$ cat src/rtl/fsm_enchimento_vedacao_pkg.sv
`default_nettype none
// ============================================================================
// Module      : fsm_enchimento_vedacao_pkg
// Description : Shared definitions for the fill/seal stage of the bottling
//               line: the 3-bit state encoding and the default timing and
//               magazine constants.
// Ports       : none (package)
// Revision    : 1.0 - initial release
// ============================================================================
package fsm_enchimento_vedacao_pkg;

  // Seven operating states; encoding 3'd7 is unused and recovers to PARADO.
  typedef enum logic [2:0] {
    PARADO     = 3'd0,
    TRANSPORTE = 3'd1,
    ENCHENDO   = 3'd2,
    VEDACAO    = 3'd3,
    LIBERANDO  = 3'd4,
    SAIDA      = 3'd5,
    ERRO       = 3'd6
  } estado_t;

  localparam int T_ENCHER_MAX_PADRAO = 50;
  localparam int T_VEDAR_PADRAO      = 4;
  localparam int ROLHAS_MAX_PADRAO   = 20;
  localparam int W_ROLHAS_PADRAO     = 5;
  localparam int W_TIMER_PADRAO      = 8;

endpackage
`default_nettype wire

$ cat src/rtl/contador_rolhas.sv
`default_nettype none
// ============================================================================
// Module      : contador_rolhas
// Description : Cork magazine counter. Loads full capacity on reset or on a
//               refill request, counts down one cork per sealed bottle and
//               flags an empty magazine. Refill beats decrement.
// Ports       : clk        - system clock, rising edge
//               rst        - synchronous active-high reset
//               repor      - refill request, reloads ROLHAS_MAX
//               decrementa - consume one cork
//               contagem   - corks left
//               vazio      - magazine empty (contagem == 0)
// Revision    : 1.0 - initial release
// ============================================================================
module contador_rolhas #(
  parameter int ROLHAS_MAX = 20,
  parameter int W_ROLHAS   = 5
) (
  input  logic                clk,
  input  logic                rst,
  input  logic                repor,
  input  logic                decrementa,
  output logic [W_ROLHAS-1:0] contagem,
  output logic                vazio
);

  always_ff @(posedge clk) begin
    if (rst || repor) begin
      contagem <= W_ROLHAS'(ROLHAS_MAX);
    end else if (decrementa && (contagem != '0)) begin
      // The zero guard is a safety net; the FSM never seals with no corks.
      contagem <= contagem - W_ROLHAS'(1);
    end
  end

  assign vazio = (contagem == '0);

endmodule
`default_nettype wire

$ cat src/rtl/fsm_enchimento_vedacao.sv
`default_nettype none
// ============================================================================
// Module      : fsm_enchimento_vedacao
// Description : Fill-and-seal stage of the bottling line. Moves one bottle at
//               a time to the fill position, fills it (with timeout), caps it,
//               holds it until inspection is free and then releases it with a
//               one-cycle GARRAFA_VEDADA pulse. Tracks the cork magazine.
// Ports       : CLOCK, RESET           - clock, synchronous active-high reset
//               START                  - line enable (level)
//               SENSOR_GARRAFA         - bottle at fill/cap position
//               SENSOR_NIVEL           - fill level reached
//               EM_INSPECAO            - downstream inspection busy
//               REPOR_ROLHAS           - cork refill pulse
//               MOTOR_ESTEIRA, VALVULA, VEDANDO - actuators
//               GARRAFA_ENCHIMENTO     - bottle being filled or sealed
//               GARRAFA_VEDADA         - sealed bottle released (1 cycle)
//               ROLHAS_RESTANTES       - corks left
//               ALARME_ROLHAS          - magazine empty
//               ERRO_TIMEOUT           - fill timeout, latched until reset
// Revision    : 1.0 - initial release
// ============================================================================
module fsm_enchimento_vedacao
  import fsm_enchimento_vedacao_pkg::*;
#(
  parameter int T_ENCHER_MAX = T_ENCHER_MAX_PADRAO,
  parameter int T_VEDAR      = T_VEDAR_PADRAO,
  parameter int ROLHAS_MAX   = ROLHAS_MAX_PADRAO,
  parameter int W_ROLHAS     = W_ROLHAS_PADRAO,
  parameter int W_TIMER      = W_TIMER_PADRAO
) (
  input  logic                CLOCK,
  input  logic                RESET,
  input  logic                START,
  input  logic                SENSOR_GARRAFA,
  input  logic                SENSOR_NIVEL,
  input  logic                EM_INSPECAO,
  input  logic                REPOR_ROLHAS,
  output logic                MOTOR_ESTEIRA,
  output logic                VALVULA,
  output logic                VEDANDO,
  output logic                GARRAFA_ENCHIMENTO,
  output logic                GARRAFA_VEDADA,
  output logic [W_ROLHAS-1:0] ROLHAS_RESTANTES,
  output logic                ALARME_ROLHAS,
  output logic                ERRO_TIMEOUT
);

  estado_t            estado;
  logic [W_TIMER-1:0] timer;
  logic               vedada_reg;
  logic               decrementa;
  logic               sem_rolhas;

  // The last sealing cycle consumes one cork.
  assign decrementa = (estado == VEDACAO) && (timer == W_TIMER'(T_VEDAR - 1));

  contador_rolhas #(
    .ROLHAS_MAX (ROLHAS_MAX),
    .W_ROLHAS   (W_ROLHAS)
  ) u_contador_rolhas (
    .clk        (CLOCK),
    .rst        (RESET),
    .repor      (REPOR_ROLHAS),
    .decrementa (decrementa),
    .contagem   (ROLHAS_RESTANTES),
    .vazio      (sem_rolhas)
  );

  always_ff @(posedge CLOCK) begin
    if (RESET) begin
      estado     <= PARADO;
      timer      <= '0;
      vedada_reg <= 1'b0;
    end else begin
      // Release pulse lasts only the first SAIDA cycle.
      vedada_reg <= 1'b0;
      case (estado)
        PARADO: begin
          timer <= '0;
          if (START) estado <= TRANSPORTE;
        end
        TRANSPORTE: begin
          timer <= '0;
          if (SENSOR_GARRAFA && !sem_rolhas) begin
            estado <= ENCHENDO;
          end else if (!SENSOR_GARRAFA && !START) begin
            estado <= PARADO;
          end
          // Bottle present but no corks: stall here until a refill.
        end
        ENCHENDO: begin
          // Level wins over timeout when both happen in the same cycle.
          if (SENSOR_NIVEL) begin
            estado <= VEDACAO;
            timer  <= '0;
          end else if (timer == W_TIMER'(T_ENCHER_MAX - 1)) begin
            estado <= ERRO;
            timer  <= '0;
          end else begin
            timer <= timer + W_TIMER'(1);
          end
        end
        VEDACAO: begin
          if (timer == W_TIMER'(T_VEDAR - 1)) begin
            estado <= LIBERANDO;
            timer  <= '0;
          end else begin
            timer <= timer + W_TIMER'(1);
          end
        end
        LIBERANDO: begin
          timer <= '0;
          if (!EM_INSPECAO) begin
            estado     <= SAIDA;
            vedada_reg <= 1'b1;
          end
        end
        SAIDA: begin
          timer <= '0;
          if (!SENSOR_GARRAFA) estado <= START ? TRANSPORTE : PARADO;
        end
        ERRO: begin
          timer <= '0;
        end
        default: begin
          estado <= PARADO;
          timer  <= '0;
        end
      endcase
    end
  end

  always_comb begin
    MOTOR_ESTEIRA      = 1'b0;
    VALVULA            = 1'b0;
    VEDANDO            = 1'b0;
    GARRAFA_ENCHIMENTO = 1'b0;
    ERRO_TIMEOUT       = 1'b0;
    case (estado)
      TRANSPORTE: MOTOR_ESTEIRA = !(SENSOR_GARRAFA && sem_rolhas);
      ENCHENDO: begin
        VALVULA            = 1'b1;
        GARRAFA_ENCHIMENTO = 1'b1;
      end
      VEDACAO: begin
        VEDANDO            = 1'b1;
        GARRAFA_ENCHIMENTO = 1'b1;
      end
      SAIDA:   MOTOR_ESTEIRA = 1'b1;
      ERRO:    ERRO_TIMEOUT  = 1'b1;
      default: ;
    endcase
  end

  assign GARRAFA_VEDADA = vedada_reg;
  assign ALARME_ROLHAS  = sem_rolhas;

endmodule
`default_nettype wire
$ cat config.mk
export PLATFORM = ihp-sg13g2
export DESIGN_NAME = fsm_enchimento_vedacao
export DESIGN_NICKNAME = d
export VERILOG_FILES = /design/src/rtl/fsm_enchimento_vedacao_pkg.sv /design/src/rtl/contador_rolhas.sv /design/src/rtl/fsm_enchimento_vedacao.sv
export SDC_FILE = /design/constraint.sdc
export NUM_CORES = 1
export LEC_CHECK = 0
export CORE_AREA = 18 18 81 84
export CTS_CLUSTER_SIZE = 7
export DETAILED_ROUTE_END_ITERATION = 8
export DIE_AREA = 0 0 99 102
export DONT_BUFFER_PORTS = 1
export PLACE_DENSITY = 0.64
export SYNTH_ARGS = -nofsm -noshare
export SYNTH_HDL_FRONTEND = slang
export SYNTH_SLANG_ARGS = --single-unit
export TNS_END_PERCENT = 50
$ cat constraint.sdc
create_clock -name CLOCK -period 1.7 [get_ports CLOCK]
set_clock_uncertainty 0.15 [all_clocks]
set_input_delay 0 -clock CLOCK [delete_from_list [all_inputs] [get_ports CLOCK]]
set_output_delay 0 -clock CLOCK [all_outputs]
set_load 0.05 [all_outputs]
# Word-level counts from Yosys, hierarchy flattened
# Index checks and enable logic that the tools add are counted.
[word_totals]
register_bits = 17
in_bits = 7
output_inout_bits = 12
word_cells = 58
[op_classes]
n_addsub = 2
eq_ne = 14
mux = 20
bitwise = 2
reduce_logical = 16
[op_table]
columns = ["cell", "n"]
rows = [
  ["3-bit 2-to-1 mux", 8],
  ["8-bit 2-to-1 mux", 3],
  ["3-bit one-hot mux with 7 select lines", 1],
  ["8-bit one-hot mux with 2 select lines", 1],
  ["3-bit == test, second input constant", 3],
  ["8-bit by 1-bit adder with 8-bit output, second input constant", 1],
  ["8-bit by 2-bit == test with 1-bit output, second input constant", 1],
  ["8-bit by 6-bit == test with 1-bit output, second input constant", 1],
  ["7-bit AND reduction", 1],
  ["3-bit by 2-bit == test with 1-bit output, second input constant", 2],
  ["1-bit 2-to-1 mux", 6],
  ["2-bit inequality test, second input constant", 3],
  ["3-bit inequality test, second input constant", 2],
  ["1-bit logical AND", 5],
  ["5-bit zero test", 1],
  ["5-bit nonzero test", 1],
  ["5-bit by 1-bit subtractor with 5-bit output, second input constant", 1],
  ["1-bit zero test", 4],
  ["2-bit OR reduction", 2],
  ["3-bit by 1-bit == test with 1-bit output, second input constant", 1],
  ["3-bit zero test", 1],
  ["2-bit by 1-bit inequality test with 1-bit output, second input constant", 1],
  ["1-bit inverter", 2],
  ["1-bit one-hot mux with 2 select lines", 1],
  ["1-bit logical OR", 1],
]

# Depth between registers and ports, before layout
# Gate-level depths: netlist of the first run.
[logic_depth]
ltp_word = 5
mapped_depth = 6
mapped_depth_nobuf = 6

# By module
# Synthesis of the first run repeated with hierarchy kept, for this count alone.
[hier_totals]
cells_unflattened = 116
area_unflattened_um2 = 1772.6
[by_module_without_submodules]
columns = ["module", "n_inst", "cells_each", "area_per_inst_um2", "seq_area_each_um2"]
rows = [
  ["fsm_enchimento_vedacao", 1, 88, 1300.9, 587.9],
  ["contador_rolhas", 1, 28, 471.7, 244.9],
]

# Least setup slack after synthesis of the first run
# No wires, ideal clock.
[synth_path]
path_kind = "flip-flop to flip-flop"
startpoint = "reg estado[1]"
endpoint = "reg estado[1]"
setup_time_ns = 0.124
t_arrival_ns = 1.548
required_time_ns = 1.426
path_slack_ns = -0.122
stages_incl_launch_ff = 7
n_path_buf = 0
synth_period_minus_slack_ns = 1.822
path_cell_list = "dfrbpq_1 -> nor2b_1 -> nand2_1 -> inv_1 -> a221oi_1 -> a21o_1 -> a21oi_1"
[synth_between]
elab_chain_cells = 3
elab_cells_between_ends = 16
cone_classes = "eq/ne (12); mux (1); bitwise (1); reduce/logical (2)"
[synth_lines]
columns = ["element", "line_no", "text"]
rows = [
  ["start, declared", "fsm_enchimento_vedacao.sv:48", "estado_t estado;"],
  ["start signal, assigned", "fsm_enchimento_vedacao.sv:120", "if (!SENSOR_GARRAFA) estado <= START ? TRANSPORTE : PARADO;"],
  ["3-bit by 1-bit == test with 1-bit output, or another cell as far along", "fsm_enchimento_vedacao.sv:77", "case (estado)"],
  ["3-bit inequality test (no line), or another cell as far along", "--", ""],
  ["7-bit AND reduction (no line)", "--", ""],
]
# Several ways; a longest one is shown, not always the timed one.
# A chain may end at the register's enable or synchronous reset.

# Worst setup path after layout of the first run
[layout_path]
startpoint = "reg timer[2]"
endpoint = "reg estado[1]"
[layout_between]
elab_chain_cells = 3
elab_cells_between_ends = 5
cone_classes = "eq/ne (4); reduce/logical (1)"
[layout_lines]
columns = ["element", "line_no", "text"]
rows = [
  ["start, declared", "fsm_enchimento_vedacao.sv:49", "logic [W_TIMER-1:0] timer;"],
  ["start signal, assigned", "fsm_enchimento_vedacao.sv:100", "timer <= timer + W_TIMER'(1);"],
  ["start signal, assigned", "fsm_enchimento_vedacao.sv:108", "timer <= timer + W_TIMER'(1);"],
  ["8-bit by 6-bit == test with 1-bit output / 8-bit by 2-bit == test with 1-bit output (equally long branches)", "fsm_enchimento_vedacao.sv:96, fsm_enchimento_vedacao.sv:104", ""],
  ["3-bit inequality test (no line) / 2-bit by 1-bit inequality test with 1-bit output (equally long branches)", "--", ""],
  ["7-bit AND reduction (no line) (*)", "--", ""],
]
# Mark *: on every way between the ends. The rest lies on a longest branch, timed or not.

==> impl_metrics.ini, run 1 <==
[grt]
overflow = 0
grt_pass1_vias = 888
grt_max_degree = 9
antenna_found_initial = 0
grt_pass1_wl_um = 5280
track_usage = 0.0490

[synth]
synth_comb_area_leader = simple AND/OR/NAND/NOR gates
muxShareOfSynthArea = 0
yosysTopAreaCellShare = 0.473
syn_area_mm2 = 0.00176
yosys_register_bits = 17
avgSynthCellArea_um2 = 15.4
ys_types = 25
seq_area_frac_synth = 0.473
synthSimpleGateAreaFrac = 0.302
synth_area_leaders = dfrbpq_1, nor2_1, xnor2_1, xor2_1, or4_1
synth-compound-area-share = 0.0917
syn_inst = 114
synthDominantAreaCellType = dfrbpq_1
ys.flop_type = dfrbpq_1
synthXorXnorAreaFrac = 0.0907
yosysWarnings = 1
synth_commonest_cells = dfrbpq_1, nor2_1, inv_1

[placed_design]
portBuffers = 0
finalWeightedCongestion = 0.489
placed_area_mm2 = 0.00194
hpwlAfterDp_um = 2520

[drt]
detail_route.first_pass.iterations = 4
antenna_left = 0
drt-initial-drc-count = 43
post_drt_wl_per_cell_um = 20.4
routed_via_density = 5.39
wl_um = 3130
drc = 0
via_count = 825

[pwr]
p_leak_nw = 124
power_density_mw_per_mm2 = 467
peakVddDrop_mv = 3.86

[final_layout]
nNetsFinal = 159
fillers = 247
final_area_mm2 = 0.00210
syn2layout_area_growth_pct = 19.3
drive_above_1_share = 0.0523
post-route-util = 0.524
diodes = 0

[timing]
clock.fmax_mhz = 672
worst_slew_pin_slew_ns = 0.442
setup_tns_ns = 0
rsz0062_at_grt = no
period_share = 0.876
relSlewSlack = 0.824
slew_violations = 0
fin_crit_ns = 1.49
hold_viol = 0
setup_viol = 0
drv_fanout = 0

[critical_path]
slowest_delay_ns = 0.30
critical_path.endpoint = estado[1]
crit_path_max_fanout = 5
cp_cell_sequence = or4_1, or4_1, a221oi_1, nand4_1, a21oi_1
reg2reg_to = estado[1]
critical_path_class = register to register
critPathCaptureType = register
crit_path_top_delay_cell = a221oi_1
worst_r2r_path_depth = 5
critPathRequiredTime_ns = 1.62
r2r_start = timer[2]
crit_cells = 5
critPathLaunchType = register
critPathMostFrequentCell = or4_1
critPathArrivalTime_ns = 1.41
setup.worst_path.start = timer[2]
r2r_slack_ns = 0.21
critPathTopFamily = simple AND/OR/NAND/NOR gates
cp.buffers_inverters = 0

[floorplan]
start_util = 0.439
die_area_mm2 = 0.0101
rows = 17
core_area_mm2 = 0.00401
die_h_um = 102
pin_count = 19
tap_cells = 0
die_w_um = 99

[clock_network]
cts.reportedPaths.clkPinSlew_ns = 0.06
cts_hold_buf = 6
cts.sinks = 17
post_cts_resized = 0
cts_buffers = 5
clockBufferDepth = 2
clk_latency_ns = 0.19
root_buffer = buf_2
htree_levels = 2
postCtsSetupBuffers = 0
cts_tree = done

[run_status]
outcome = completed

[worst_hold_path]
hold_path_class = input port to register

[job]
maxCapViolCount = 0
## final cells by class
class                      count  area [µm²]  share of cell area
inverter                       8        43.5              0.0207
clock buffer                   5        45.4              0.0216
multi-input combinational     86         856               0.408
clock inverter                 3        16.3             0.00778
timing repair buffer          17         181              0.0864
sequential                    17         833               0.397
tie                           17         123              0.0588
## cells by family (layout without fill, tap and decap cells)
kind of cell,count (synthesis),in the layout
AO/OA/AOI/OAI,16,16
other,1,17
AND/OR/NAND/NOR,59,59
buffers and inverters,10,33
XOR/XNOR,11,11
flip-flops,17,17
## state kept, by name, indices dropped and copies added, names as in the netlist
register	cells
timer	8
u_contador_rolhas.contagem	5
estado	3
GARRAFA_VEDADA	1
## worst reg2reg max path, stage delays in order (launching register included)
cell and delay (ns):
dfrbpq_1 0.22, or4_1 0.22, or4_1 0.21, a221oi_1 0.30, nand4_1 0.17, a21oi_1 0.09
## per-layer routing
metal / vias to the layer above / routed length [µm] / track usage
Metal1: 457 / - / -
Metal2: 345 / 1780 / 0.124
Metal3: 23 / 1240 / 0.0754
Metal4: 0 / 104 / 0.00141
Metal5: - / 0 / 0
## worst min-delay path by stage
stage	end	slack, ns	from	cells past startpoint
finish	estado[0]	0.01	START	4
global route	estado[0]	0.01	SENSOR_GARRAFA	3
CTS	estado[0]	0.007	SENSOR_GARRAFA	3
detailed placement	estado[1]	-0.09	RESET	1
global placement	estado[1]	-0.09	RESET	1
floorplan	estado[1]	-0.1	RESET	1
## cell usage in the layout (no fill, tap or decap), drive strengths merged, types with 3 or more instances in the layout
cell         instances
tiehi               17
a21oi                6
or2                  3
dfrbpq              17
and2                 3
nor3                 6
nand2b               6
nor2b                4
nor2                17
nand2                7
buf                 16
nor4                 3
dlygate4sd3          6
inv                 11
o21ai                5
or4                  4
xnor2                6
xor2                 5
## through the flow
stage | instances | hold slack, ns | setup slack (ns) | power (mW)
after global routing | 153 | 0.0125 | 0.0861 | 1.03
after detailed placement | 139 | -0.0930 | 0.239 | 0.821
after floorplan | 130 | -0.0973 | 0.0530 | 0.776
after CTS | 153 | 0.00674 | 0.216 | 0.987
final | 153 | 0.0129 | 0.211 | 0.980
after global placement | 139 | -0.0921 | 0.278 | 0.820
## where the power goes
| group | internal, mW | switching (mW) |
|---|---|---|
| Combinational | 0.0838 | 0.138 |
| Sequential | 0.571 | 0.0308 |
| Clock | 0.0637 | 0.0926 |
| Total | 0.719 | 0.261 |
Note: power is estimated with default switching activity, not from simulation.
==> inputs of run 2 (changes only) <==
- CORE_AREA: 18 18 81 84 -> 20 20 83 86
- DIE_AREA: 0 0 99 102 -> 0 0 103 106
- SETUP_SLACK_MARGIN: not set -> 0.1
==> run 2 against run 1 <==
  * Sequential share of layout area about the same
  * Critical endpoint unchanged
  * Sequential power is essentially flat
  * Cell count stayed put
  * Critical path depth did not move
  * Hold slack better by 0.012 ns
  * Total power rose by 0.18%
  * Sequential cell count stayed put
  * Fmax down 2.2%
  * Clock-buffer cell count stayed put
  * Clock power is 3% higher
  * Combinational power hardly changed
==> impl_metrics.ini, run 2 (synthesis results as in run 1) <==
[worst_hold_path]
hp-start = EM_INSPECAO
hold_path_class = input port to register
hold_depth = 5

[drt]
metal3WireLength_um = 1250
top_layer = Metal4
via_count = 818
antenna_left = 0
routed_via_density = 5.35
post_drt_wl_per_cell_um = 20.4
drt-initial-drc-count = 40
wl_um = 3130
detail_route.first_pass.iterations = 4
drc = 0
metal4_length_um = 18
wl_metal2_um = 1860

[critical_path]
crit_path_top_delay_cell = a221oi_1
critPathMostFrequentCell = or4_1
setup.worst_path.start = timer[2]
cp_cell_sequence = or4_1, or4_1, a221oi_1, nand4_1, a21oi_1
critPathTopFamily = simple AND/OR/NAND/NOR gates
cp.buffers_inverters = 0
crit_path_max_fanout = 5
critPathLaunchType = register
slowest_delay_ns = 0.32
critPathRequiredTime_ns = 1.61
critPathArrivalTime_ns = 1.43
worst_r2r_path_depth = 5
critPathCaptureType = register
r2r_start = timer[2]
critical_path_class = register to register
crit_cells = 5

[final_layout]
drive_above_1_share = 0.0458
nNetsFinal = 159
reg_top3 = timer: 8 flops, u_contador_rolhas.contagem: 5 flops, estado: 3 flops
regMostFlops = timer
largest_reg_flops = 8
post-route-util = 0.556
layout_common_cells = dfrbpq_1, tiehi, nor2_1, inv_1, buf_1
diodes = 0
syn2layout_area_growth_pct = 19.2

[floorplan]
pin_count = 19
die_h_um = 106
die_w_um = 103
core_area_mm2 = 0.00377
tap_cells = 0
rows = 16
die_area_mm2 = 0.0109
start_util = 0.466

[job]
maxCapViolCount = 0

[clock_network]
cts_buffers = 5
cts.reportedPaths.clkPinSlew_ns = 0.06
clk_latency_ns = 0.18
post_cts_resized = 0
clockBufferDepth = 2
cts_tree = done
root_buffer = buf_2
htree_levels = 2
cts.sinks = 17

[timing]
clock.fmax_mhz = 657
drv_fanout = 0
hold_viol = 0
rsz0062_at_grt = no
period_share = 0.895
fin_crit_ns = 1.52
setup_tns_ns = 0
setup_slack_ns = 0.178
worst_slew_pin_slew_ns = 0.452
slew_violations = 0
relSlewSlack = 0.820
setup_viol = 0

[grt]
track_usage = 0.0431
grt_max_degree = 9
overflow = 0
grt_pass1_vias = 876
antenna_found_initial = 0
grt_pass1_wl_um = 5180

[run_status]
outcome = completed

[pwr]
power_density_mw_per_mm2 = 468
p_leak_nw = 111
peakVddDrop_mv = 3.56

[placed_design]
pre_cts_ws_ns = 0.215
hpwlAfterDp_um = 2450
portBuffers = 0
finalWeightedCongestion = 0.513
[run 2: cell types whose count changed in the layout (fill, tap and decap cells not counted)]
cell,delta
buf_1,+1
buf_2,-1
[run 2: path summary, 6_finish.rpt]
kind	endpoint	slack (ns)
worst max-delay path	estado[1]	0.18
worst min-delay path	estado[0]	0.02
worst max register to register	estado[1]	0.18
worst min register to register	timer[0]	0.19
[run 2: per-layer routing]
layer,track usage,vias up
Metal1,-,459
Metal3,0.0629,6
Metal2,0.118,353
Metal5,0,-
Metal4,0,0
[run 2: what timing repair did]
action | 4_1_cts | 5_1_grt
hold endpoints to repair | 17 | 0
hold buffers | 6 | 0
setup buffers | 0 | 0
[run 2: final cells by class]
cell class	count	area (µm²)
fillers	220	1680
flip-flops and latches	17	833
tie cells	17	123
inverters	8	43.5
multi-input cells	86	856
clock inverters	3	16.3
clock buffers	5	45.4
repair buffers	17	180
[run 2: through the flow]
stage / hold slack [ns] / std cells / power (mW) / instance area (µm²)
after floorplan: -0.0973 / 130 / 0.776 / 1880
after global placement: -0.0930 / 139 / 0.818 / 1940
final: 0.0245 / 153 / 0.982 / 2100
after global routing: 0.0286 / 153 / 1.03 / 2100
after detailed placement: -0.0907 / 139 / 0.820 / 1940
after CTS: 0.00856 / 153 / 0.986 / 2100
[run 2: worst reg2reg max path: stages (launching register included)]
cell	delay, ns
dfrbpq_1	0.22
or4_1	0.22
or4_1	0.21
a221oi_1	0.32
nand4_1	0.18
a21oi_1	0.10
[run 2: power breakdown]
part           total (mW)  internal, mW  switching (mW)
Sequential          0.603         0.571          0.0323
Combinational       0.219        0.0817           0.138
Clock               0.160        0.0639          0.0956
==> inputs of run 3 (changes only) <==
- SETUP_SLACK_MARGIN: 0.1 -> 0.2
==> run 3 against run 2 <==
  * Sequential cell count stayed put
  * Non-clock buffer count is 1 higher
  * Clock-buffer cell count stayed put
  * Worst setup slack better by 0.066 ns
  * Die area stayed put
  * Critical path depth is 1 higher
  * Sequential share of layout area is 0.51 points lower
  * Clock power is 3% lower
  * Cell area is 1.3% higher
  * Via count is 5.7% higher
  * Total power is 0.37% higher
  * Critical path type unchanged
  * Critical endpoint is now u_contador_rolhas.contagem[1]
  * Largest cell class unchanged
==> impl_metrics.ini, run 3 (synthesis results as in run 1) <==
[run_status]
outcome = completed

[floorplan]
start_util = 0.466
core_area_mm2 = 0.00377
die_area_mm2 = 0.0109
tap_cells = 0
pin_count = 19
die_w_um = 103
die_h_um = 106
rows = 16

[grt]
grt_max_degree = 9
grt_pass1_vias = 856
track_usage = 0.0433
grt_pass1_wl_um = 5080
overflow = 0
antenna_found_initial = 0

[critical_path]
slowest_delay_ns = 0.23
r2r_slack_ns = 0.24
critPathTopFamily = simple AND/OR/NAND/NOR gates
cp.buffers_inverters = 1
critPathRequiredTime_ns = 1.62
cp_cell_sequence = or4_1, or4_1, buf_1, nor4_1, xor2_1, and2_1
critPathMostFrequentCell = or4_1
crit_path_max_fanout = 6
critPathCaptureType = register
critPathArrivalTime_ns = 1.38
critPathLaunchType = register
crit_path_top_delay_cell = or4_1
critical_path_class = register to register

[timing]
drv_fanout = 0
setup_tns_ns = 0
clock.fmax_mhz = 687
setup_viol = 0
hold_ws_ns = 0.0299
relSlewSlack = 0.818
fin_crit_ns = 1.46
period_share = 0.856
slew_violations = 0
worst_slew_pin_slew_ns = 0.455
rsz0062_at_grt = yes
hold_viol = 0

[clock_network]
root_buffer = buf_2
cts.sinks = 17
cts.reportedPaths.clkPinSlew_ns = 0.06
post_cts_resized = 0
cts_tree = done
clockBufferDepth = 2
htree_levels = 2
cts_buffers = 5
clk_latency_ns = 0.19

[placed_design]
dp.cells = 138
finalWeightedCongestion = 0.516
hpwlAfterDp_um = 2370
portBuffers = 0

[pwr]
pwr-share-seq = 0.613
power_density_mw_per_mm2 = 464
peakVddDrop_mv = 5.95
p_switching_mw = 0.268
p_int_mw = 0.717
combPwrFrac = 0.229
p_sw_frac = 0.272
p_leak_nw = 110
clkPwrFrac = 0.157

[final_layout]
syn2layout_area_growth_pct = 20.7
nNetsFinal = 160
diodes = 0
layout_common_cells = dfrbpq_1, tiehi, nor2_1, inv_1, buf_1
drive_above_1_share = 0.0649
regMostFlops = timer
largest_reg_flops = 8
post-route-util = 0.563
finalNonFillerCells = 154
reg_top3 = timer: 8 flops, u_contador_rolhas.contagem: 5 flops, estado: 3 flops

[drt]
routed_via_density = 5.62
drt-initial-drc-count = 21
via_count = 865
metal4_length_um = 45
antenna_left = 0
detail_route.first_pass.iterations = 4
post_drt_wl_per_cell_um = 19.9
wl_um = 3060
wl_metal2_um = 1690
drc = 0
metal3WireLength_um = 1330

[worst_hold_path]
hold_path_class = input port to register

[job]
maxCapViolCount = 0
-- run 3: path summary, 6_finish.rpt --
path                            startpoint                       endpoint  cells past startpoint
worst min-delay path                 START                      estado[0]                      5
worst min register to register    timer[0]                       timer[0]                      1
worst max-delay path              timer[2]  u_contador_rolhas.contagem[1]                      6
worst max register to register    timer[2]  u_contador_rolhas.contagem[1]                      6
-- run 3: routing by layer --
metal | global-route usage | part of all wire
Metal5 | 0 | 0
Metal4 | 0 | 0.015
Metal3 | 0.0671 | 0.43
Metal2 | 0.113 | 0.55
-- run 3: metrics by stage --
stage | cell area, µm² | power [mW] | setup slack, ns
after floorplan | 1890 | 0.779 | 0.200
after global placement | 1940 | 0.816 | 0.271
after global routing | 2120 | 1.03 | 0.168
after CTS | 2100 | 0.983 | 0.205
after detailed placement | 1940 | 0.816 | 0.232
final | 2120 | 0.985 | 0.244
-- run 3: worst min-delay path: stages --
cell,delay (ns)
nand2b_1,0.03
o21ai_1,0.05
a221oi_1,0.09
buf_2,0.10
a21oi_1,0.07
-- run 3: repair_timing --
item / 4_1_cts / 5_1_grt
endpoints found under the hold margin: 17 / 1
setup buffers: 0 / 1
hold buffers: 6 / 1
setup endpoints to repair: 0 / 4
-- run 3: power groups by stage --
stage | Clock, mW | Combinational (mW) | Sequential, mW
2_1_floorplan | 0 | 0.179 | 0.600
3_3_place_gp | 0 | 0.204 | 0.612
3_5_place_dp | 0 | 0.204 | 0.612
4_1_cts | 0.164 | 0.216 | 0.603
5_1_grt | 0.182 | 0.245 | 0.605
6_report | 0.155 | 0.226 | 0.604
-- run 3: cell type report --
type	count	area (µm²)
repair buffers	18	196
clock inverters	3	16.3
tie cells	17	123
fillers	217	1650
multi-input cells	86	865
clock buffers	5	45.4
flip-flops and latches	17	833
inverters	8	45.4
